This run uses the IHP SG13G2 PDK with a modified .lib file. The gates' delay, capacitance and power values were changed, so the results differ from those of the original IHP SG13G2. The other PDK files (.lef, .gds, wire RC) are unchanged.

`src/rtl/hub75_row_receiver_if.sv`:
```
// Pixel-beat stream from the HUB75 row receiver to its sink.
// The source drives valid/x/y/rgb; the sink drives ready.
interface hub75_row_receiver_if #(
  parameter int unsigned WIDTH     = 64,
  parameter int unsigned ADDR_BITS = 5
);
  localparam int unsigned X_BITS = $clog2(WIDTH);
  localparam int unsigned Y_BITS = ADDR_BITS + 1;

  logic              px_valid;
  logic              px_ready;
  logic [X_BITS-1:0] px_x;
  logic [Y_BITS-1:0] px_y;
  logic [2:0]        px_rgb;

  modport master (output px_valid, px_x, px_y, px_rgb, input px_ready);
  modport slave  (input px_valid, px_x, px_y, px_rgb, output px_ready);
endinterface

```
`src/rtl/hub75_row_receiver.sv`:
```
// HUB75 receive end: samples the panel pins, rebuilds each latched row pair
// and replays it as a valid/ready pixel stream (top half, then bottom half).
module hub75_row_receiver #(
  parameter int unsigned WIDTH       = 64,
  parameter int unsigned ADDR_BITS   = 5,
  parameter int unsigned SYNC_STAGES = 2
) (
  input  logic                  clk,
  input  logic                  reset,
  input  logic [2:0]            hub_rgb0,
  input  logic [2:0]            hub_rgb1,
  input  logic [ADDR_BITS-1:0]  hub_addr,
  input  logic                  hub_blank,
  input  logic                  hub_latch,
  input  logic                  hub_sclk,
  hub75_row_receiver_if.master  px,
  output logic                  row_done,
  output logic                  err_count,
  output logic                  err_overrun
);
  localparam int unsigned X_BITS    = $clog2(WIDTH);
  localparam int unsigned CNT_BITS  = X_BITS + 1;
  localparam int unsigned Y_BITS    = ADDR_BITS + 1;
  localparam int unsigned ADDR_LSB  = 6;
  localparam int unsigned SCLK_BIT  = ADDR_LSB + ADDR_BITS;
  localparam int unsigned LATCH_BIT = SCLK_BIT + 1;
  localparam int unsigned BLANK_BIT = LATCH_BIT + 1;
  localparam int unsigned PIN_BITS  = BLANK_BIT + 1;

  localparam logic [X_BITS-1:0]   X_LAST   = X_BITS'(WIDTH - 1);
  localparam logic [CNT_BITS-1:0] CNT_FULL = CNT_BITS'(WIDTH);

  typedef enum logic [1:0] {
    IDLE = 2'd0,
    TOP  = 2'd1,
    BOT  = 2'd2
  } state_t;

  logic [SYNC_STAGES-1:0][PIN_BITS-1:0] sync_q;
  logic [PIN_BITS-1:0]  pins;
  logic [PIN_BITS-1:0]  synced;
  logic                 sclk_hist;
  logic                 latch_hist;
  logic                 sclk_rise;
  logic                 latch_rise;
  logic [2:0]           rgb0_d;
  logic [2:0]           rgb1_d;
  logic [ADDR_BITS-1:0] addr_d;
  logic                 unused_blank;

  logic [WIDTH-1:0][2:0] sbuf0;
  logic [WIDTH-1:0][2:0] sbuf1;
  logic [WIDTH-1:0][2:0] hbuf0;
  logic [WIDTH-1:0][2:0] hbuf1;
  logic [CNT_BITS-1:0]   cnt;
  logic                  ovf;
  logic [ADDR_BITS-1:0]  row_addr;

  state_t              state;
  state_t              state_n;
  logic                accept;
  logic                valid_n;
  logic                done_n;
  logic [X_BITS-1:0]   x_n;
  logic [Y_BITS-1:0]   y_n;
  logic [2:0]          rgb_n;

  assign pins         = {hub_blank, hub_latch, hub_sclk, hub_addr, hub_rgb1, hub_rgb0};
  assign synced       = sync_q[SYNC_STAGES-1];
  assign unused_blank = synced[BLANK_BIT];
  assign accept       = px.px_valid && px.px_ready;

  // Synchroniser chain, edge history, and strobe-aligned data capture.
  // Data is registered alongside the edge pulse so both arrive together.
  always_ff @(posedge clk) begin
    if (reset) begin
      sync_q     <= '0;
      sclk_hist  <= 1'b0;
      latch_hist <= 1'b0;
      sclk_rise  <= 1'b0;
      latch_rise <= 1'b0;
      rgb0_d     <= '0;
      rgb1_d     <= '0;
      addr_d     <= '0;
    end else begin
      sync_q[0] <= pins;
      for (int unsigned i = 1; i < SYNC_STAGES; i++) begin
        sync_q[i] <= sync_q[i-1];
      end
      sclk_hist  <= synced[SCLK_BIT];
      latch_hist <= synced[LATCH_BIT];
      sclk_rise  <= synced[SCLK_BIT] & ~sclk_hist;
      latch_rise <= synced[LATCH_BIT] & ~latch_hist;
      rgb0_d     <= synced[2:0];
      rgb1_d     <= synced[5:3];
      addr_d     <= synced[ADDR_LSB +: ADDR_BITS];
    end
  end

  // Shift buffer fill, latch handoff to the hold buffer, and error pulses.
  always_ff @(posedge clk) begin
    if (reset) begin
      sbuf0       <= '0;
      sbuf1       <= '0;
      hbuf0       <= '0;
      hbuf1       <= '0;
      cnt         <= '0;
      ovf         <= 1'b0;
      row_addr    <= '0;
      err_count   <= 1'b0;
      err_overrun <= 1'b0;
    end else begin
      err_count   <= 1'b0;
      err_overrun <= 1'b0;
      if (latch_rise) begin
        err_count <= (cnt != CNT_FULL) || ovf;
        cnt       <= '0;
        ovf       <= 1'b0;
        sbuf0     <= '0;
        sbuf1     <= '0;
        if (state == IDLE) begin
          hbuf0    <= sbuf0;
          hbuf1    <= sbuf1;
          row_addr <= addr_d;
        end else begin
          err_overrun <= 1'b1;
        end
      end else if (sclk_rise) begin
        if (cnt != CNT_FULL) begin
          sbuf0[cnt[X_BITS-1:0]] <= rgb0_d;
          sbuf1[cnt[X_BITS-1:0]] <= rgb1_d;
          cnt                    <= cnt + CNT_BITS'(1);
        end else begin
          ovf <= 1'b1;
        end
      end
    end
  end

  // Drain FSM state and registered stream outputs.
  always_ff @(posedge clk) begin
    if (reset) begin
      state       <= IDLE;
      px.px_valid <= 1'b0;
      px.px_x     <= '0;
      px.px_y     <= '0;
      px.px_rgb   <= '0;
      row_done    <= 1'b0;
    end else begin
      state       <= state_n;
      px.px_valid <= valid_n;
      px.px_x     <= x_n;
      px.px_y     <= y_n;
      px.px_rgb   <= rgb_n;
      row_done    <= done_n;
    end
  end

  // Next state and next output values. TOP enters with valid low, giving a
  // one-cycle gap in which the freshly loaded hold buffer settles.
  always_comb begin
    state_n = state;
    valid_n = px.px_valid;
    x_n     = px.px_x;
    done_n  = 1'b0;
    case (state)
      IDLE: begin
        if (latch_rise) begin
          state_n = TOP;
          valid_n = 1'b0;
          x_n     = '0;
        end
      end
      TOP: begin
        if (!px.px_valid) begin
          valid_n = 1'b1;
          x_n     = '0;
        end else if (accept) begin
          x_n = px.px_x + X_BITS'(1);
          if (px.px_x == X_LAST) begin
            state_n = BOT;
          end
        end
      end
      BOT: begin
        if (accept) begin
          x_n = px.px_x + X_BITS'(1);
          if (px.px_x == X_LAST) begin
            state_n = IDLE;
            valid_n = 1'b0;
            done_n  = 1'b1;
          end
        end
      end
      default: begin
        state_n = IDLE;
        valid_n = 1'b0;
      end
    endcase
    y_n   = {state_n == BOT, row_addr};
    rgb_n = (state_n == BOT) ? hbuf1[x_n] : hbuf0[x_n];
  end
endmodule

```
`src/flat_wrapper.sv`:
```
// flat-port wrapper written by rule: the top's interface ports become plain ports
module hub75_row_receiver_flat 
#(
  parameter int unsigned WIDTH       = 64,
  parameter int unsigned ADDR_BITS   = 5,
  parameter int unsigned SYNC_STAGES = 2
)
  (clk, reset, hub_rgb0, hub_rgb1, hub_addr, hub_blank, hub_latch, hub_sclk, row_done, err_count, err_overrun, px_px_valid, px_px_x, px_px_y, px_px_rgb, px_px_ready);
  hub75_row_receiver_if #(.WIDTH(WIDTH), .ADDR_BITS(ADDR_BITS)) px_i ();
  input  logic clk;
  input  logic reset;
  input  logic [2:0] hub_rgb0;
  input  logic [2:0] hub_rgb1;
  input  logic [ADDR_BITS-1:0] hub_addr;
  input  logic hub_blank;
  input  logic hub_latch;
  input  logic hub_sclk;
  output logic row_done;
  output logic err_count;
  output logic err_overrun;
  output wire logic [$bits(px_i.px_valid)-1:0] px_px_valid;
  output wire logic [$bits(px_i.px_x)-1:0] px_px_x;
  output wire logic [$bits(px_i.px_y)-1:0] px_px_y;
  output wire logic [$bits(px_i.px_rgb)-1:0] px_px_rgb;
  input wire logic [$bits(px_i.px_ready)-1:0] px_px_ready;
  assign px_px_valid = px_i.px_valid;
  assign px_px_x = px_i.px_x;
  assign px_px_y = px_i.px_y;
  assign px_px_rgb = px_i.px_rgb;
  assign px_i.px_ready = px_px_ready;
  hub75_row_receiver #(.WIDTH(WIDTH), .ADDR_BITS(ADDR_BITS), .SYNC_STAGES(SYNC_STAGES)) u_core (.clk(clk), .reset(reset), .hub_rgb0(hub_rgb0), .hub_rgb1(hub_rgb1), .hub_addr(hub_addr), .hub_blank(hub_blank), .hub_latch(hub_latch), .hub_sclk(hub_sclk), .px(px_i), .row_done(row_done), .err_count(err_count), .err_overrun(err_overrun));
endmodule
```
`config.mk`:
```
export PLATFORM = ihp-sg13g2
export DESIGN_NAME = hub75_row_receiver_flat
export DESIGN_NICKNAME = d
export VERILOG_FILES = /design/src/rtl/hub75_row_receiver_if.sv /design/src/rtl/hub75_row_receiver.sv /design/src/flat_wrapper.sv
export SDC_FILE = /design/constraint.sdc
export NUM_CORES = 2
export LEC_CHECK = 0
export ABC_AREA = 1
export BUFFER_PORTS_ARGS = -buffer_cell sg13g2_buf_2
export CAP_MARGIN = 15
export CORE_MARGIN = 35
export CORE_UTILIZATION = 31
export CTS_BUF_LIST = sg13g2_buf_2 sg13g2_buf_4 sg13g2_buf_8
export CTS_CLUSTER_SIZE = 7
export DETAILED_ROUTE_END_ITERATION = 7
export LIB_FILES = /design/modified/sg13g2_stdcell_typ_1p20V_25C.lib
export PLACE_DENSITY = 0.52
export REMOVE_ABC_BUFFERS = 1
export SYNTH_ARGS = -nofsm -noshare
export SYNTH_HDL_FRONTEND = slang
export SYNTH_SLANG_ARGS = --single-unit
```
`constraint.sdc`:
```
create_clock -name clk -period 5 [get_ports clk]
set_clock_uncertainty 0.05 [all_clocks]
set_input_delay 1 -clock clk [delete_from_list [all_inputs] [get_ports clk]]
set_output_delay 1 -clock clk [all_outputs]
set_load 0.05 [all_outputs]
```
`ihp-sg13g2_excerpts/config.mk`:
```
# From ihp-sg13g2/config.mk (excerpt)
# A value set with ?= is a default, which the design's own settings replace.
export DONT_USE_CELLS += \
sg13g2_lgcp_1 \
sg13g2_sighold \
sg13g2_slgcp_1 \
sg13g2_dfrbp_2
export IO_PLACER_V ?= Metal2
export IO_PLACER_H ?= Metal3
export CORE_MARGIN ?= 17.5
export PLACE_DENSITY ?= 0.65
export MIN_ROUTING_LAYER    ?= Metal2
export MAX_ROUTING_LAYER    ?= Metal5
```
`ihp-sg13g2_excerpts/tech.lef`:
```
# From ihp-sg13g2/lef/sg13g2_tech.lef (excerpt)
LAYER Metal2
  TYPE ROUTING ;
  DIRECTION VERTICAL ;
  PITCH 0.48 ;
  WIDTH 0.20 ;
END Metal2
LAYER Metal3
  TYPE ROUTING ;
  DIRECTION HORIZONTAL ;
  PITCH 0.42 ;
  WIDTH 0.20 ;
END Metal3
LAYER Metal4
  TYPE ROUTING ;
  DIRECTION VERTICAL ;
  PITCH 0.48 ;
  WIDTH 0.20 ;
END Metal4
LAYER Metal5
  TYPE ROUTING ;
  DIRECTION HORIZONTAL ;
  PITCH 0.42 ;
  WIDTH 0.20 ;
END Metal5
# From ihp-sg13g2/lef/sg13g2_stdcell.lef (excerpt)
SITE CoreSite
  CLASS CORE ;
  SIZE 0.48 BY 3.78 ;
END CoreSite
```
`ihp-sg13g2_excerpts/setRC.tcl`:
```
# From ihp-sg13g2/setRC.tcl (excerpt)
# Resistance in kohm and capacitance in pF, per um of wire. Final timing uses extracted values instead.
set_layer_rc -layer Metal2 -resistance 2.53519E-03 -capacitance 1.69121E-04
set_layer_rc -layer Metal3 -resistance 1.54329E-03 -capacitance 1.82832E-04
set_layer_rc -layer Metal4 -resistance 6.31424E-04 -capacitance 1.66454E-04
set_layer_rc -layer Metal5 -resistance 6.84051E-04 -capacitance 8.57431E-05
set_wire_rc -signal -resistance 2.07259E-03 -capacitance 1.73072E-04
set_wire_rc -clock -resistance 2.48603E-03 -capacitance 1.44812E-04
```
`ihp-sg13g2_excerpts/modified/cells.lib`:
```
/* Modified .lib (not the original IHP SG13G2 values) */
/* An excerpt, not the whole library; the values are the modified ones that the flow read. It holds,
   for a selection of cell families, the type with the most total area after synthesis. It also
   covers part of the worst setup path after layout. Delay tables are given for some arcs of that
   path, cut to the rows and columns near its slews and loads. Further tables are examples, with
   their first few index points only. Everything else is left out. */
/* /design/modified/sg13g2_stdcell_typ_1p20V_25C.lib (modified) */
library (sg13g2_stdcell_typ_1p20V_25C) {
  delay_model : table_lookup;
  capacitive_load_unit (1,pf);
  leakage_power_unit : "1pW";
  time_unit : "1ns";
  voltage_unit : "1V";
  input_threshold_pct_fall : 50;
  input_threshold_pct_rise : 50;
  nom_voltage : 1.2;
  output_threshold_pct_fall : 50;
  output_threshold_pct_rise : 50;
  slew_lower_threshold_pct_fall : 20;
  slew_lower_threshold_pct_rise : 20;
  slew_upper_threshold_pct_fall : 80;
  slew_upper_threshold_pct_rise : 80;
  power_lut_template (POWER_7x7ds1) {
    variable_1 : input_transition_time;
    variable_2 : total_output_net_capacitance;
  }
  lu_table_template (TIMING_DELAY_7x7ds1) {
    variable_1 : input_net_transition;
    variable_2 : total_output_net_capacitance;
  }
  power_lut_template (passive_POWER_7x1ds1) {
    variable_1 : input_transition_time;
  }
  cell (sg13g2_a21oi_1) {
    area : 9.072;
    cell_leakage_power : 67.5414;
    pin (Y) {
      direction : "output";
      function : "!((A1*A2)+B1)";
      timing () {
        related_pin : "A1";
        timing_sense : negative_unate;
        timing_type : combinational;
        cell_rise (TIMING_DELAY_7x7ds1) {
          index_1 ("0.0186, 0.0966");
          index_2 ("0.001, 0.0234");
          values ( \
            "0.0727108, 0.27699", \
            "0.112604, 0.327301" \
          );
        }
      }
      internal_power () {
        related_pin : "B1";
        rise_power (POWER_7x7ds1) {
          index_1 ("0.0186, 0.0966, 0.174");
          index_2 ("0.001, 0.0234");
          values ( \
            "0.00196225, 0.00235377", \
            "0.00191024, 0.00213601", \
            "0.00204499, 0.00206903" \
          );
        }
      }
    }
    pin (A1) {
      direction : "input";
      capacitance : 0.00316462;
      rise_capacitance : 0.00313522;
      fall_capacitance : 0.00319402;
    }
    pin (A2) {
      direction : "input";
      capacitance : 0.00320196;
      rise_capacitance : 0.00325061;
      fall_capacitance : 0.00315332;
    }
    pin (B1) {
      direction : "input";
      capacitance : 0.0030222;
      rise_capacitance : 0.00309624;
      fall_capacitance : 0.00294818;
    }
  }
  cell (sg13g2_and3_1) {
    area : 12.7008;
    cell_leakage_power : 184.794;
    pin (X) {
      direction : "output";
      function : "(A*B*C)";
      timing () {
        related_pin : "A";
        timing_sense : positive_unate;
        timing_type : combinational;
        cell_rise (TIMING_DELAY_7x7ds1) {
          index_1 ("0.0186, 0.0966");
          index_2 ("0.001, 0.0234, 0.039");
          values ( \
            "0.0863044, 0.158888, 0.201092", \
            "0.116832, 0.189905, 0.232386" \
          );
        }
      }
    }
    pin (A) {
      direction : "input";
      capacitance : 0.00225679;
      rise_capacitance : 0.00225045;
      fall_capacitance : 0.00226312;
    }
    pin (B) {
      direction : "input";
      capacitance : 0.00223782;
      rise_capacitance : 0.00227531;
      fall_capacitance : 0.00220034;
    }
    pin (C) {
      direction : "input";
      capacitance : 0.00224501;
      rise_capacitance : 0.00229318;
      fall_capacitance : 0.00219683;
    }
  }
  cell (sg13g2_buf_1) {
    area : 7.2576;
    cell_leakage_power : 124.658;
    pin (X) {
      direction : "output";
      function : "A";
      timing () {
        related_pin : "A";
        timing_sense : positive_unate;
        timing_type : combinational;
        cell_rise (TIMING_DELAY_7x7ds1) {
          index_1 ("0.0186, 0.0966, 0.174, 0.3294, 0.6408");
          index_2 ("0.039, 0.0648, 0.108");
          values ( \
            "0.257403, 0.373927, 0.56857", \
            "0.312457, 0.428798, 0.623739", \
            "0.347236, 0.463772, 0.658452", \
            "0.398821, 0.514831, 0.709283", \
            "0.47323, 0.589092, 0.782821" \
          );
        }
      }
    }
    pin (A) {
      direction : "input";
      capacitance : 0.00239919;
      rise_capacitance : 0.00243029;
      fall_capacitance : 0.00236809;
    }
  }
  cell (sg13g2_dfrbpq_1) {
    area : 48.9888;
    cell_leakage_power : 581.988;
    pin (Q) {
      direction : "output";
      function : "IQ";
      timing () {
        related_pin : "CLK";
        timing_sense : non_unate;
        timing_type : rising_edge;
        cell_rise (TIMING_DELAY_7x7ds1) {
          index_1 ("0.0186, 0.0966, 0.174");
          index_2 ("0.0234, 0.039");
          values ( \
            "0.214909, 0.256926", \
            "0.251911, 0.29404", \
            "0.276693, 0.318811" \
          );
        }
      }
    }
    pin (CLK) {
      direction : "input";
      capacitance : 0.00304665;
      rise_capacitance : 0.00326629;
      fall_capacitance : 0.0027904;
      internal_power () {
        rise_power (passive_POWER_7x1ds1) {
          index_1 ("0.0186, 0.0966, 0.174");
          values ( \
            "0.00806416, 0.00778216, 0.00780144" \
          );
        }
      }
    }
    pin (D) {
      direction : "input";
      capacitance : 0.00156158;
      rise_capacitance : 0.00155048;
      fall_capacitance : 0.00157269;
    }
    pin (RESET_B) {
      direction : "input";
      capacitance : 0.00559533;
      rise_capacitance : 0.00560625;
      fall_capacitance : 0.00558622;
    }
    ff (IQ,IQN) {
      clear : "RESET_B'";
      clocked_on : "CLK";
      next_state : "D";
    }
  }
  cell (sg13g2_inv_1) {
    area : 5.4432;
    cell_leakage_power : 57.9629;
    pin (Y) {
      direction : "output";
      function : "!(A)";
      timing () {
        related_pin : "A";
        timing_sense : negative_unate;
        timing_type : combinational;
        cell_fall (TIMING_DELAY_7x7ds1) {
          index_1 ("0.0966, 0.174");
          index_2 ("0.001, 0.0234");
          values ( \
            "0.0460337, 0.136706", \
            "0.0584719, 0.176198" \
          );
        }
      }
    }
    pin (A) {
      direction : "input";
      capacitance : 0.00361299;
      rise_capacitance : 0.00367819;
      fall_capacitance : 0.00354779;
    }
  }
  cell (sg13g2_nand2_1) {
    area : 7.2576;
    cell_leakage_power : 95.0574;
    pin (Y) {
      direction : "output";
      function : "!(A*B)";
      timing () {
        related_pin : "B";
        timing_sense : negative_unate;
        timing_type : combinational;
        cell_rise (TIMING_DELAY_7x7ds1) {
          index_1 ("0.174, 0.3294, 0.6408");
          index_2 ("0.001, 0.0234, 0.039");
          values ( \
            "0.0797849, 0.203401, 0.263118", \
            "0.101703, 0.269045, 0.343644", \
            "0.12857, 0.364747, 0.465001" \
          );
        }
      }
    }
    pin (A) {
      direction : "input";
      capacitance : 0.00265506;
      rise_capacitance : 0.00269343;
      fall_capacitance : 0.00261668;
    }
    pin (B) {
      direction : "input";
      capacitance : 0.00273987;
      rise_capacitance : 0.00284835;
      fall_capacitance : 0.00263138;
    }
  }
  cell (sg13g2_nand3_1) {
    area : 9.072;
    pin (Y) {
      direction : "output";
      function : "!(A*B*C)";
      timing () {
        related_pin : "B";
        timing_sense : negative_unate;
        timing_type : combinational;
        cell_rise (TIMING_DELAY_7x7ds1) {
          index_1 ("0.0186, 0.0966, 0.174, 0.3294");
          index_2 ("0.001, 0.0234, 0.039");
          values ( \
            "0.03574, 0.112645, 0.165071", \
            "0.0690269, 0.165072, 0.218913", \
            "0.0872777, 0.2074, 0.266884", \
            "0.111203, 0.273854, 0.347819" \
          );
        }
      }
    }
    pin (A) {
      direction : "input";
      capacitance : 0.00264939;
      rise_capacitance : 0.00268248;
      fall_capacitance : 0.0026163;
    }
    pin (B) {
      direction : "input";
      capacitance : 0.00276873;
      rise_capacitance : 0.00286572;
      fall_capacitance : 0.00267174;
    }
    pin (C) {
      direction : "input";
      capacitance : 0.00274084;
      rise_capacitance : 0.00285223;
      fall_capacitance : 0.00262944;
    }
  }
  cell (sg13g2_nor2_1) {
    area : 7.2576;
    cell_leakage_power : 94.5328;
    pin (Y) {
      direction : "output";
      function : "!(A+B)";
    }
    pin (A) {
      direction : "input";
      capacitance : 0.00294946;
      rise_capacitance : 0.00292181;
      fall_capacitance : 0.0029771;
    }
    pin (B) {
      direction : "input";
      capacitance : 0.00283149;
      rise_capacitance : 0.00290299;
      fall_capacitance : 0.00275998;
    }
  }
  cell (sg13g2_nor2_2) {
    area : 10.8864;
    pin (Y) {
      direction : "output";
      function : "!(A+B)";
      timing () {
        related_pin : "B";
        timing_sense : negative_unate;
        timing_type : combinational;
        cell_fall (TIMING_DELAY_7x7ds1) {
          index_1 ("0.0186, 0.0966, 0.174");
          index_2 ("0.001, 0.0234");
          values ( \
            "0.0205474, 0.0495148", \
            "0.0401786, 0.0905318", \
            "0.0505251, 0.117379" \
          );
        }
      }
    }
    pin (A) {
      direction : "input";
      capacitance : 0.00562922;
      rise_capacitance : 0.00558487;
      fall_capacitance : 0.00567357;
    }
    pin (B) {
      direction : "input";
      capacitance : 0.00543619;
      rise_capacitance : 0.00557859;
      fall_capacitance : 0.00529378;
    }
  }
  cell (sg13g2_o21ai_1) {
    area : 9.072;
    cell_leakage_power : 75.984;
    pin (Y) {
      direction : "output";
      function : "!((A1+A2)*B1)";
      timing () {
        related_pin : "A1";
        timing_sense : negative_unate;
        timing_type : combinational;
        cell_rise (TIMING_DELAY_7x7ds1) {
          index_1 ("0.0186, 0.0966, 0.174");
          index_2 ("0.001, 0.0234");
          values ( \
            "0.0655047, 0.219154", \
            "0.0934413, 0.250911", \
            "0.111606, 0.27809" \
          );
        }
      }
      internal_power () {
        related_pin : "B1";
        rise_power (POWER_7x7ds1) {
          index_1 ("0.0186, 0.0966, 0.174");
          index_2 ("0.001, 0.0234");
          values ( \
            "0.00165709, 0.00215961", \
            "0.00150703, 0.00192866", \
            "0.00165211, 0.00178712" \
          );
        }
      }
    }
    pin (A1) {
      direction : "input";
      capacitance : 0.00380985;
      rise_capacitance : 0.00391452;
      fall_capacitance : 0.00370518;
    }
    pin (A2) {
      direction : "input";
      capacitance : 0.00377488;
      rise_capacitance : 0.00398612;
      fall_capacitance : 0.00356364;
    }
    pin (B1) {
      direction : "input";
      capacitance : 0.00362688;
      rise_capacitance : 0.00372857;
      fall_capacitance : 0.00352519;
    }
  }
  cell (sg13g2_tiehi) {
    area : 7.2576;
    cell_leakage_power : 46.4529;
    pin (L_HI) {
      direction : "output";
      function : "1";
    }
  }
}
```
Results with the modified .lib:
* Word level (Yosys, flattened, before mapping)
Index checks and enable logic that the tools add are counted.
Storage, ports and cells: output and inout bits 19, logic and storage cells 334, bits in registers 843
Cells by class: bitwise logic cells 8, reduce and logical (&&, ||, !) cells 11, multiplexer cells 26, $lt $le $gt $ge 3, eq/ne operators 8, add/sub/neg operators 2
Operators with widths (number):
- bitwise mux 192 bit | 2
- binary-select mux 3 bit (select 6 bit) | 2
- demux 3 bit (select 6 bit) | 1
- two-way mux 6 bit | 3
- case mux 6 bit (3 select lines) | 1
- < comparator 6 x 7 -> 1 bit (second input constant) | 2
- two-way mux 2 bit | 6
- two-way mux 3 bit | 4
- adder 7 x 1 -> 7 bit (second input constant) | 1
- inequality test 7 bit (second input constant) | 1
- adder 6 x 1 -> 6 bit (second input constant) | 1
- == test 6 bit (second input constant) | 1
- greater-or-equal comparator 6 x 1 -> 1 bit (second input constant) | 1
- inequality test 2 x 1 -> 1 bit (second input constant) | 3
- NOT 1 bit | 6
- case mux 2 bit (3 select lines) | 1
- AND reduction 2 bit | 3
- two-way mux 1 bit | 5
- == test 2 bit (second input constant) | 2
- OR reduction 2 bit | 2
- case mux 1 bit (3 select lines) | 1
- AND reduction 3 bit | 1
- OR reduction 3 bit | 1
- AND 1 bit | 2
- other kinds (4) | 5

* Longest topological paths before layout
depth in word-level cells 7, mapped depth 24, gate-level depth less buffers 22

* Least setup slack after synthesis
Ideal clock, no wire load.
kind input to register, start point in px_px_ready, end point reg, netlist name u_core.px.px_rgb[1], path slack 2150 ps, arrival time 2683 ps, buffers on the path 4, setup time 117 ps, stages on the path 18, cell sequence nand2_2 nor3_1 nor2b_1 nor3_2 buf_8 nor2_2 buf_16 buf_16 buf_8 o21ai_1 a21oi_1 nand2_2 nand2_1 nand2_2 nand2_2 nand2_1 nand3_1 nand2_2
Between the ends: word-level cells in the longest chain between the ends 7, elaborated cells between the ends (all ways) 14
RTL lines:
- from (decl) | RTL line flat_wrapper.sv:25 | input wire logic [$bits(px_i.px_ready)-1:0] px_px_ready;
- logical AND 1 bit * | RTL line hub75_row_receiver.sv:71 | assign accept = px.px_valid && px.px_ready;
- two-way mux 6 bit | RTL line hub75_row_receiver.sv:178, hub75_row_receiver.sv:186
- two-way mux 6 bit | RTL line hub75_row_receiver.sv:175 | if (!px.px_valid) begin
- case mux 6 bit (3 select lines) | RTL line hub75_row_receiver.sv:166 | case (state)
- binary-select mux 3 bit (select 6 bit) | RTL line hub75_row_receiver.sv:201 | rgb_n = (state_n == BOT) ? hbuf1[x_n] : hbuf0[x_n];
- two-way mux 3 bit (not written as such) | RTL line hub75_row_receiver.sv:201
- two-way mux 3 bit * | RTL line hub75_row_receiver.sv:201
Mark *: on every way between the ends. The rest lies on a longest branch, timed or not. The select of a mux whose other input is x is not followed. A chain may end at the register's enable or synchronous reset.

* Worst setup path after layout
start point reg u_core.state[1], end point reg, netlist name u_core.px.px_rgb[2]
Between the ends: word-level cells in the longest chain between the ends 6, elaborated cells between the ends (all ways) 17
RTL lines:
- from (decl) | RTL line hub75_row_receiver.sv:59 | state_t state;
- from (signal assigned) | RTL line hub75_row_receiver.sv:150 | state <= state_n;
- parallel branches: the longest is 5 deep, another holds case mux 6 bit (3 select lines)
- two-way mux 3 bit * | RTL line hub75_row_receiver.sv:201
Mark *: on every way between the ends. The select of a mux whose other input is x is not followed.

* Use of the excerpt's cells after synthesis
Cells by type:
- dfrbpq_1 | number 842, total area 41248.6 µm²
- o21ai_1 | number 836, total area 7584.2 µm²
- a21oi_1 | number 806, total area 7312.0 µm²
- inv_1 | number 484, total area 2634.5 µm²
- buf_1 | number 237, total area 1720.1 µm²
- nand2_1 | number 237, total area 1720.1 µm²
- nor2_1 | number 229, total area 1662.0 µm²
- nand3_1 | number 97, total area 880.0 µm²
- nor2_2 | number 34, total area 370.1 µm²
- and3_1 | number 7, total area 88.9 µm²
- tiehi | number 1, total area 7.3 µm²
- types not in the excerpt (19) | number 516, total area 6285.0 µm²
- all cells | number 4326, total area 71512.7 µm²

* Worst setup path after layout, arc by arc
Extracted parasitics: loads include the wires, and delays are computed at the effective capacitance, not at the whole load.
Launch: kind register to register, launch clock arrival 0.8126 ns
Arcs:
- dfrbpq_1 | arc CLK -> Q, transitions rise -> rise, wire delay to the input 0.0000 ns, input transition 0.0521 ns, fanout 5, load capacitance 0.0318 pF, cell delay 0.2533 ns, arrival at the output 1.0660 ns
- inv_1 | arc A -> Y, transitions rise -> fall, wire delay to the input 0.0004 ns, input transition 0.1305 ns, fanout 2, load capacitance 0.0066 pF, cell delay 0.0770 ns, arrival at the output 1.1434 ns
- nor2_1 | arc B -> Y, transitions fall -> rise, wire delay to the input 0.0000 ns, input transition 0.0524 ns, fanout 3, load capacitance 0.0151 pF, cell delay 0.1375 ns, arrival at the output 1.2809 ns
- nand2b_2 | arc A_N -> Y, transitions rise -> rise, wire delay to the input 0.0001 ns, input transition 0.1472 ns, fanout 3, load capacitance 0.0175 pF, cell delay 0.1812 ns, arrival at the output 1.4622 ns
- nand3_1 | arc A -> Y, transitions rise -> fall, wire delay to the input 0.0003 ns, input transition 0.0661 ns, fanout 1, load capacitance 0.0036 pF, cell delay 0.0923 ns, arrival at the output 1.5548 ns
- nand2_1 | arc A -> Y, transitions fall -> rise, wire delay to the input 0.0000 ns, input transition 0.0741 ns, fanout 2, load capacitance 0.0258 pF, cell delay 0.1495 ns, arrival at the output 1.7044 ns
- buf_4 | arc A -> X, transitions rise -> rise, wire delay to the input 0.0008 ns, input transition 0.1416 ns, fanout 7, load capacitance 0.0646 pF, cell delay 0.2963 ns, arrival at the output 2.0014 ns
- buf_1 | arc A -> X, transitions rise -> rise, wire delay to the input 0.0005 ns, input transition 0.1321 ns, fanout 6, load capacitance 0.0700 pF, cell delay 0.4673 ns, arrival at the output 2.4692 ns
- buf_1 | arc A -> X, transitions rise -> rise, wire delay to the input 0.0022 ns, input transition 0.4677 ns, fanout 8, load capacitance 0.0556 pF, cell delay 0.5059 ns, arrival at the output 2.9773 ns
- nand3_1 | arc C -> Y, transitions rise -> fall, wire delay to the input 0.0016 ns, input transition 0.3758 ns, fanout 1, load capacitance 0.0096 pF, cell delay 0.2374 ns, arrival at the output 3.2163 ns
- nand3_1 | arc B -> Y, transitions fall -> rise, wire delay to the input 0.0001 ns, input transition 0.1574 ns, fanout 1, load capacitance 0.0177 pF, cell delay 0.1687 ns, arrival at the output 3.3852 ns
- nand3_1 | arc C -> Y, transitions rise -> fall, wire delay to the input 0.0004 ns, input transition 0.1432 ns, fanout 1, load capacitance 0.0156 pF, cell delay 0.2278 ns, arrival at the output 3.6134 ns
- nand2_1 | arc B -> Y, transitions fall -> rise, wire delay to the input 0.0004 ns, input transition 0.2597 ns, fanout 1, load capacitance 0.0083 pF, cell delay 0.1399 ns, arrival at the output 3.7537 ns
- nand2_2 | arc B -> Y, transitions rise -> fall, wire delay to the input 0.0001 ns, input transition 0.1047 ns, fanout 1, load capacitance 0.0039 pF, cell delay 0.0798 ns, arrival at the output 3.8336 ns
- nor2b_2 | arc B_N -> Y, transitions fall -> fall, wire delay to the input 0.0000 ns, input transition 0.0474 ns, fanout 1, load capacitance 0.0079 pF, cell delay 0.0964 ns, arrival at the output 3.9300 ns
- nor2_2 | arc A -> Y, transitions fall -> rise, wire delay to the input 0.0001 ns, input transition 0.0314 ns, fanout 1, load capacitance 0.0075 pF, cell delay 0.0656 ns, arrival at the output 3.9957 ns
- nor2_2 | arc B -> Y, transitions rise -> fall, wire delay to the input 0.0001 ns, input transition 0.0509 ns, fanout 1, load capacitance 0.0024 pF, cell delay 0.0310 ns, arrival at the output 4.0268 ns
At the end point: arrival time 4.0268 ns, data required time 5.6468 ns, path slack 1.6201 ns

Results with the modified .lib:
==> results.md <==
- Post_cts resized: 0
- Number of DRC markers in iteration 0: 1440
- Switching share of power: 19.20%
- Final min period: 3.380 ns
- Slew Viols, Final: 0
- Top FF cell, synth: dfrbpq_1
- Yosys Warn Count: 1
- Worst-skew pair later-pin latency: 0.83 ns
- CP Capture Type: register
- Die height: 550.3 µm
- Placer Congestion: 0.4603
- Clk pin slew, worst setup/hold paths: 0.05 ns
- Net load switching power: 2.347 mW
- Startpoint type of the worst setup path: register
- Share of layout cells above drive strength 1: 6.880%
- Post-synth cell types: 30
- Post-Syn Area: 71510 µm²
- R2R cell count: 16
- DP Area: 77680 µm²
- Internal cell power: 9.868 mW
- Post-route setup slack: 1.620 ns
- Fillcell total: 14784
- Inserted Clock Buffers: 170
- Synthesized area per cell: 16.53 µm²
- Failing checks: max-fanout violations
- Starting density of the core: 31.28%
- Max cap viols: 0
- Vias after detailed routing: 30949
- DR WL/cell: 29.11 µm
- Tap Cells: 0
- Arrival time worst endpoint: 4.03 ns
- Power Density: 149.3 nW/µm²
- Routed wire length: 160800 µm
- Pin count of the biggest net entering global routing: 17
- Clock sink count: 842
- Leakage power: 7754 nW
- Synth Register Bits: 842
- CTS hold repair buffers: 0
- Die Width: 550.3 µm
- # setup viols final: 0
- TritonRoute pass-1 iters: 5
- Vias in the first global route: 31654
- Place WS: 0.9273 ns
- Initial antenna violation count: 0
- Core Util, Final: 35.81%
- Root Driver: buf_8
- Core area: 228600 µm²
- Cells after Synth: 4326
- Multi-input gate area in the final layout: 23200 µm²
- Slew of the pin with the lowest slew margin: 0.8101 ns
- Clock buffer depth: 4
- Fin crit share: 67.60%
- Fmax: 0.2959 GHz
- Clock power share: 41.1%
- Post-route cell area: 81870 µm²
- Area leader, netlist: dfrbpq_1
- Worst Path Max Fanout: 8
- Register area share after synthesis: 57.68%
- Logic pwr share: 3.6%
- # Post-CTS Setup Buffers: 0
- Area share of the largest cell type after synthesis: 57.68%
- Final net count: 5534
- Crit Path Category: register to register
- TritonCTS clock tree: built
- Hold crit path type: register to register
- First-pass GRT wire length: 236200 µm
- H-tree depth: 5
- Status: finished, violations left
- Max-fanout violation count: 1
- Placed cell count: 5345
- Post-DP HPWL: 121100 µm
- Num ports: 36
- VDD IR max: 3.404 mV
- Area delta synth->final: 14.48%
- Relative slew slack: 67.69%
- Worst hold stages: 1
- Largest cells by area after synthesis: dfrbpq_1, o21ai_1, a21oi_1
- Sequential power share: 55.3%
- Total power: 12.22 mW
- CP required: 5.65 ns
- Post-DRT Antenna Nets: 0
- Final hold vios: 0
- Vias per cell: 5.603
- Buffers on Ports: 34
- Non-filler cells in the finished layout: 5524
- Die ar.: 302800 µm²
- GRT Total Usage: 6.745%
- RSZ-0062 raised after global routing: false
- Core Rows: 126
- GRT overflow: 0
- DRC violations left: 0
- Reg area: 41250 µm²
==> layer usage <==
metal   routed length, µm  vias up  share of wire [%]  GRT usage, %
Metal1                  -    16547                  -             -
Metal2              81220    14013                 50         15.42
Metal3              75900      381                 47         11.75
Metal4               3704        8                2.3        0.1132
Metal5                  8        -             0.0050             0
==> Yosys cell counts (2+ instances only) <==
library cell,count
inv_4,2
inv_1,484
buf_1,237
nand2_2,40
inv_2,7
o21ai_1,836
nor2_1,229
nor2_2,34
nor2b_2,6
and2_1,3
buf_16,14
a21oi_1,806
nand2b_2,4
nand2b_1,10
and3_1,7
nand3b_1,8
nand3_1,97
nor3_1,124
nand2_1,237
dfrbpq_1,842
buf_2,56
buf_8,31
nor2b_1,125
a21oi_2,5
buf_4,52
nor3_2,25
a22oi_1,2
==> registers in the layout, indices dropped and copies added (netlist names), 6 cells and up <==
name,count
u_core.sbuf1,192
u_core.hbuf0,192
u_core.cnt,7
u_core.sbuf0,192
u_core.sync_q,13
u_core.px.px_x,6
u_core.synced,13
u_core.hbuf1,192
==> cell type report <==
class | count | share of cell area, %
Antenna cell | 1 | 0.006648
Clock buffer | 177 | 5.099
Clock inverter | 1 | 0.01330
Inverter | 493 | 3.307
Multi-Input combinational cell | 2600 | 28.34
Sequential cell | 842 | 50.38
Tie cell | 842 | 7.464
Timing Repair Buffer | 568 | 5.390
==> through the flow <==
| step | hold slack, ns | setup TNS (ns) |
|---|---|---|
| 5_1_grt | 0.1494 | 0 |
| 2_1_floorplan | 0.1668 | -7637.35 |
| 3_3_place_gp | 0.1730 | 0 |
| 4_1_cts | 0.1764 | 0 |
| 6_report | 0.1963 | 0 |
| 3_5_place_dp | 0.1865 | 0 |
==> power groups by stage <==
stage	clock network, mW	logic (mW)	registers [mW]
floorplan	0	0.496	6.87
CTS	5.09	0.434	6.75
finish	5.03	0.440	6.75
detailed placement	0	0.433	6.87
global placement	0	0.429	6.86
global route	5.37	0.501	6.75
==> path summary, 6_finish.rpt <==
check	start	to	slack [ns]
setup / recovery	u_core.state[1]$_SDFF_PP0_	u_core.px.px_rgb[2]$_SDFF_PP0_	1.62
hold / removal	u_core.latch_hist$_SDFF_PP0_	u_core.latch_rise$_SDFF_PP0_	0.20
setup reg to reg	u_core.state[1]$_SDFF_PP0_	u_core.px.px_rgb[2]$_SDFF_PP0_	1.62
hold reg to reg	u_core.latch_hist$_SDFF_PP0_	u_core.latch_rise$_SDFF_PP0_	0.20
==> placed cells by master, fill, tap and decap left out, drive strengths merged <==
| cell type | count |
|---|---|
| buf | 745 |
| nand2 | 277 |
| o21ai | 836 |
| and2 | 3 |
| antennanp | 1 |
| tiehi | 842 |
| nor2b | 131 |
| dfrbpq | 842 |
| a21oi | 811 |
| nor2 | 263 |
| and3 | 7 |
| nand2b | 14 |
| nor3 | 149 |
| nand3 | 97 |
| nor4 | 2 |
| a22oi | 2 |
| inv | 494 |
| nand3b | 8 |
==> cell families (layout without fill, tap and decap cells) <==
family	after synthesis	in the layout	synth area share (%)
other cells	1	843	0.01015
simple gates	951	951	11.48
compound gates	1649	1649	20.96
flops	842	842	57.68
buf+inv	883	1239	9.867
==> critical path, stage by stage (launching register included) <==
cell and delay (ns):
dfrbpq_1 0.25, inv_1 0.08, nor2_1 0.14, nand2b_2 0.18
nand3_1 0.09, nand2_1 0.15, buf_4 0.30, buf_1 0.47
buf_1 0.51, nand3_1 0.24, nand3_1 0.17, nand3_1 0.23
nand2_1 0.14, nand2_2 0.08, nor2b_2 0.10, nor2_2 0.07
nor2_2 0.03
Power figures use the tool's default switching activity.
